**src/rtl/rho_rotate.sv**
```systemverilog
// Keccak rho stage: buffers a 5x5xLANE_W state slice-by-slice and re-emits it with every lane rotated left by its rho offset.
// Optional macro RHO_PINGPONG_EN adds a second bank so loading the next frame overlaps emission of the current one.
module rho_rotate #(
  parameter  int LANE_W = 64,
  localparam int ZW     = $clog2(LANE_W)
) (
  input  logic          clk,
  input  logic          rst,
  input  logic          in_valid,
  output logic          in_ready,
  input  logic [24:0]   in_slice,
  output logic          out_valid,
  input  logic          out_ready,
  output logic [24:0]   out_slice,
  output logic [ZW-1:0] out_z,
  output logic          finish
);

  localparam int            NL     = 25;
  localparam logic [ZW-1:0] Z_LAST = ZW'(LANE_W - 1);

  // Offsets indexed by lane number 5*y + x.
  localparam int RHO_OFS [NL] = '{
     0,  1, 62, 28, 27,
    36, 44,  6, 55, 20,
     3, 10, 43, 25, 39,
    41, 45, 15, 21,  8,
    18,  2, 61, 56, 14
  };

  logic          w_in_xfer;
  logic          w_out_xfer;
  logic          w_in_last;
  logic          w_out_last;
  logic [ZW-1:0] r_wz;
  logic [ZW-1:0] r_rz;
  logic          r_finish;

  assign w_in_xfer  = in_valid && in_ready;
  assign w_out_xfer = out_valid && out_ready;
  assign w_in_last  = w_in_xfer && (r_wz == Z_LAST);
  assign w_out_last = w_out_xfer && (r_rz == Z_LAST);

  assign out_z  = r_rz;
  assign finish = r_finish;

  always_ff @(posedge clk or negedge rst) begin
    if (!rst) begin
      r_wz     <= '0;
      r_rz     <= '0;
      r_finish <= 1'b0;
    end else begin
      if (w_in_xfer)  r_wz <= r_wz + ZW'(1);
      if (w_out_xfer) r_rz <= r_rz + ZW'(1);
      r_finish <= w_out_last;
    end
  end

`ifdef RHO_PINGPONG_EN
  // r_wb: bank being loaded, r_eb: bank being emitted; r_full marks banks holding an unemitted frame.
  logic              r_wb;
  logic              r_eb;
  logic [1:0]        r_full;
  logic [1:0]        w_full_next;
  logic [LANE_W-1:0] r_buf [2][NL];

  always_comb begin
    w_full_next = r_full;
    if (w_in_last)  w_full_next[r_wb] = 1'b1;
    if (w_out_last) w_full_next[r_eb] = 1'b0;
  end

  always_ff @(posedge clk or negedge rst) begin
    if (!rst) begin
      r_wb   <= 1'b0;
      r_eb   <= 1'b0;
      r_full <= 2'b00;
    end else begin
      r_full <= w_full_next;
      if (w_in_last)  r_wb <= ~r_wb;
      if (w_out_last) r_eb <= ~r_eb;
    end
  end

  assign in_ready  = !r_full[r_wb];
  assign out_valid = r_full[r_eb];

  always_ff @(posedge clk) begin
    if (w_in_xfer) begin
      for (int i = 0; i < NL; i++) begin
        r_buf[r_wb][i][r_wz] <= in_slice[i];
      end
    end
  end
`else
  typedef enum logic {S_LOAD, S_EMIT} state_t;

  state_t            r_state;
  state_t            w_state_next;
  logic [LANE_W-1:0] r_buf [NL];

  always_ff @(posedge clk or negedge rst) begin
    if (!rst) r_state <= S_LOAD;
    else      r_state <= w_state_next;
  end

  always_comb begin
    w_state_next = r_state;
    case (r_state)
      S_LOAD:  if (w_in_last)  w_state_next = S_EMIT;
      S_EMIT:  if (w_out_last) w_state_next = S_LOAD;
      default: w_state_next = S_LOAD;
    endcase
  end

  always_comb begin
    in_ready  = (r_state == S_LOAD);
    out_valid = (r_state == S_EMIT);
  end

  always_ff @(posedge clk) begin
    if (w_in_xfer) begin
      for (int i = 0; i < NL; i++) begin
        r_buf[i][r_wz] <= in_slice[i];
      end
    end
  end
`endif

  // Each lane reads its own bit position, so the buffer is per-lane registers rather than a slice-wide RAM.
  generate
    for (genvar gi = 0; gi < NL; gi++) begin : g_lane
      localparam logic [ZW-1:0] OFS = ZW'(RHO_OFS[gi] % LANE_W);
      wire [ZW-1:0] w_idx = r_rz - OFS;
`ifdef RHO_PINGPONG_EN
      assign out_slice[gi] = r_buf[r_eb][gi][w_idx];
`else
      assign out_slice[gi] = r_buf[gi][w_idx];
`endif
    end
  endgenerate

endmodule
```
**config.mk**
```make
export PLATFORM = ihp-sg13g2
export DESIGN_NAME = rho_rotate
export DESIGN_NICKNAME = d
export VERILOG_FILES = /design/src/rtl/rho_rotate.sv
export SDC_FILE = /design/constraint.sdc
export NUM_CORES = 2
export LEC_CHECK = 0
export BUFFER_PORTS_ARGS = -buffer_cell sg13g2_buf_2
export CAP_MARGIN = 10
export CORE_ASPECT_RATIO = 1.1
export CORE_MARGIN = 17
export CORE_UTILIZATION = 44
export DETAILED_ROUTE_END_ITERATION = 8
export PLACE_DENSITY = 0.65
export SLEW_MARGIN = 10
export SYNTH_ARGS = -nofsm -noshare
export SYNTH_HDL_FRONTEND = slang
export SYNTH_SLANG_ARGS = --single-unit
```
**constraint.sdc**
```tcl
create_clock -name clk -period 2.31 [get_ports clk]
set_input_delay 0.1155 -clock clk [delete_from_list [all_inputs] [get_ports clk]]
set_output_delay 0.1155 -clock clk [all_outputs]
set_load 0.05 [all_outputs]
```
==> metrics.txt <==
status=finished with violations; failing checks=fanout limit, setup timing; DRT iter0 DRCs=3717; I/O pins=63; # rows=between 150 and 200; most numerous cell in the Yosys netlist=mux2_1; Clock Latency Late Sink=0.46 ns; Yosys top cell by area=dfrbpq_1; cells after synthesis=roughly 5500; core area=0.3216 mm^2; Tmin final=2.562 ns; Detail Placement HPWL=roughly 270000 um; CP Data Required Time=roughly 2.2 ns; initial antenna violation count=5; Layout area overhead=21.09%; max-slew violations=0; die width=576.5 um; number of global-route vias before repair=53600; CP Launch Type=flip-flop; Setup TNS=-2.501 ns; Reg2Reg Depth=6; simple-gate area share of the yosys netlist=0.04145; fmax=390.3 MHz; number of vias per cell=6.471; crit path DAT=2.45 ns; CTS tree=built; reg2reg setup slack=0.13 ns; port bufs=between 60 and 70; Syn. warnings=2; Antenna Nets Post-Route=0; Final setup violation count=18; worst hold path type=in -> reg; GRT Total Usage=0.1206; reg2reg end=r_buf[1][220]$_DFFE_PP_; post-route cell area=0.1725 mm^2; most instantiated cells after synthesis=mux2_1, dfrbpq_1, mux4_1; total wire length=350100 um; Mapped Area=0.1424 mm^2; Clock Tree Buf Depth=4; pwr/cell area=553.4 mW/mm^2; H-tree depth=5; max_slew headroom=0.7504; worst hold start=in_slice[22]; mux cell area share after synthesis=0.2974; Yosys reg bits=1614; Crit Path Class=reg -> out; crit-path max FO=8; DR WL/cell=43.65 um; largest family of logic cells by synthesized area=multiplexers; Starting Density=0.4429; post-synthesis xor/xnor area fraction=0.003363; Worst-path clk slew=around 0.030 ns; Area after DPL=0.1555 mm^2; sequential area share after synthesis=0.5552; static leakage=10600 nW; DIE AREA=between 0.3 and 0.4 mm^2; number of detailed-route iterations in the first pass=5; clk_skew=0.01810 ns; grt ovf=0; Final Hold Fails=0; Final WS setup=-0.2523 ns; Routability Congestion=about 0.53; clock sink total=1614; nature of the critical path endpoint=primary output; root buffer cell=buf_16; hold slack=0.1613 ns; RSZ-0062 raised after global routing=true; Area contributors post-synth=dfrbpq_1, mux2_1, mux4_1, buf_8, buf_4; chip height=630.7 um; pin count of the biggest net entering global routing=17; dominant synthesized flop cell=dfrbpq_1; origin of the critical flop-to-flop path=out_valid$_DFF_PN0_; vias=approximately 52000; # DRC=0; first-pass GRT wire length=roughly 490000 um; Synth cell types=40; compound-cell area share of the yosys netlist=0.03783; Synth top area share=0.5552; CTS Buf Count=251; Max Cap Viol=0; layout cell share with drive strength beyond 1=0.1229; peak supply drop=between 0.04 and 0.05 V; hold endpoint=r_buf[2][389]$_DFFE_PP_; Worst-Margin Slew=0.6259 ns; fin crit share=1.109; average cell area after synthesis=25.74 um^2; Well Taps=0; Nets=8039; hold depth=3; pins over their fanout limit=2
-- layout by cell type (no fill, tap or decap), types with 55 or more instances in the layout --
| master | count |
|---|---|
| nand2_1 | 158 |
| mux4_1 | 337 |
| nand3_1 | 55 |
| dfrbpq_1 | 1610 |
| a221oi_1 | 67 |
| nor2_1 | 184 |
| o21ai_1 | 262 |
| mux2_1 | 1622 |
| nand2b_1 | 79 |
| buf_16 | 314 |
| buf_4 | 110 |
| buf_8 | 143 |
| a22oi_1 | 71 |
| tiehi | 1600 |
| buf_1 | 615 |
| a21oi_1 | 96 |
| buf_2 | 310 |
-- kinds of logic (layout without fill, tap and decap cells) --
kind of cell / count (synthesis) / count (layout)
simple gates: 699 / 699
other cells: 1 / 1601
compound gates: 531 / 531
xor+xnor: 33 / 33
buf+inv: 692 / 1579
mux: 1964 / 1964
flops: 1614 / 1614
-- cell type report --
class / instances / area (um^2)
antenna: 1 / 5.443
clock buffer: 261 / 11840
clock inverter: 2 / 10.89
fill: 16340 / 149100
inverter: 58 / 342.9
multi-input combinational: 3227 / 54490
sequential: 1614 / 79080
tie: 1600 / 11610
timing repair buffer: 1258 / 15090
-- critical path, cell delays in order (launching register included) --
cell      delay (ns)
dfrbpq_1        0.23
buf_8           0.12
buf_2           0.13
nor2_1          0.15
buf_1           0.19
nand2_2         0.13
nor2_1          0.13
xnor2_1         0.12
o21ai_1         0.08
o21ai_1         0.38
buf_4           0.23
buf_16          0.09
-- metrics by stage --
stage	total power, W	setup WS, ns	util	instances
after floorplan	0.05821	0.2361	-	7133
after global placement	0.06557	-0.2224	0.4836	7630
after detailed placement	0.06562	-0.2330	0.4836	7630
after CTS	0.09394	-0.3870	0.5324	7986
after global routing	0.09769	-0.5318	0.5362	8020
final	0.09545	-0.2523	0.5363	8021
-- per-layer routing --
metal / track usage / routed length, um / vias up
Metal1: - / - / 25090
Metal2: 0.2852 / 174300 / 24860
Metal3: 0.1952 / 155300 / 1890
Metal4: 0.01007 / 19280 / 68
Metal5: 0.001129 / 1209 / -
-- sequential cells by signal (all words and copies together), names as in the netlist --
register / flops
out_valid: 1
r_wz: 6
r_buf: 1600
out_z: 6
finish: 1
-- worst max-delay path by stage --
stage | from | endpoint | cells after the start
after floorplan | out_z[1]$_DFFE_PN0P_ | out_slice[18] | 10
after global placement | out_z[1]$_DFFE_PN0P_ | out_slice[8] | 13
after detailed placement | out_z[1]$_DFFE_PN0P_ | out_slice[8] | 13
after CTS | out_z[0]$_DFFE_PN0P_ | out_slice[8] | 11
after global routing | out_z[1]$_DFFE_PN0P_ | out_slice[11] | 11
final | out_z[3]$_DFFE_PN0P_ | out_slice[1] | 11
-- power by group --
| group | switching, W | internal [W] |
|---|---|---|
| combinational | 0.0146 | 0.0158 |
| sequential | 0.000499 | 0.0394 |
| clock | 0.00870 | 0.0164 |
-- what timing repair did --
action	CTS	global route
hold buffers	26	1
setup buffers	71	40
setup endpoints to repair	25	25
resized for setup	401	123
pin swaps	89	79
endpoints found under the hold margin	173	1
Note: power is estimated with default switching activity, not from simulation.
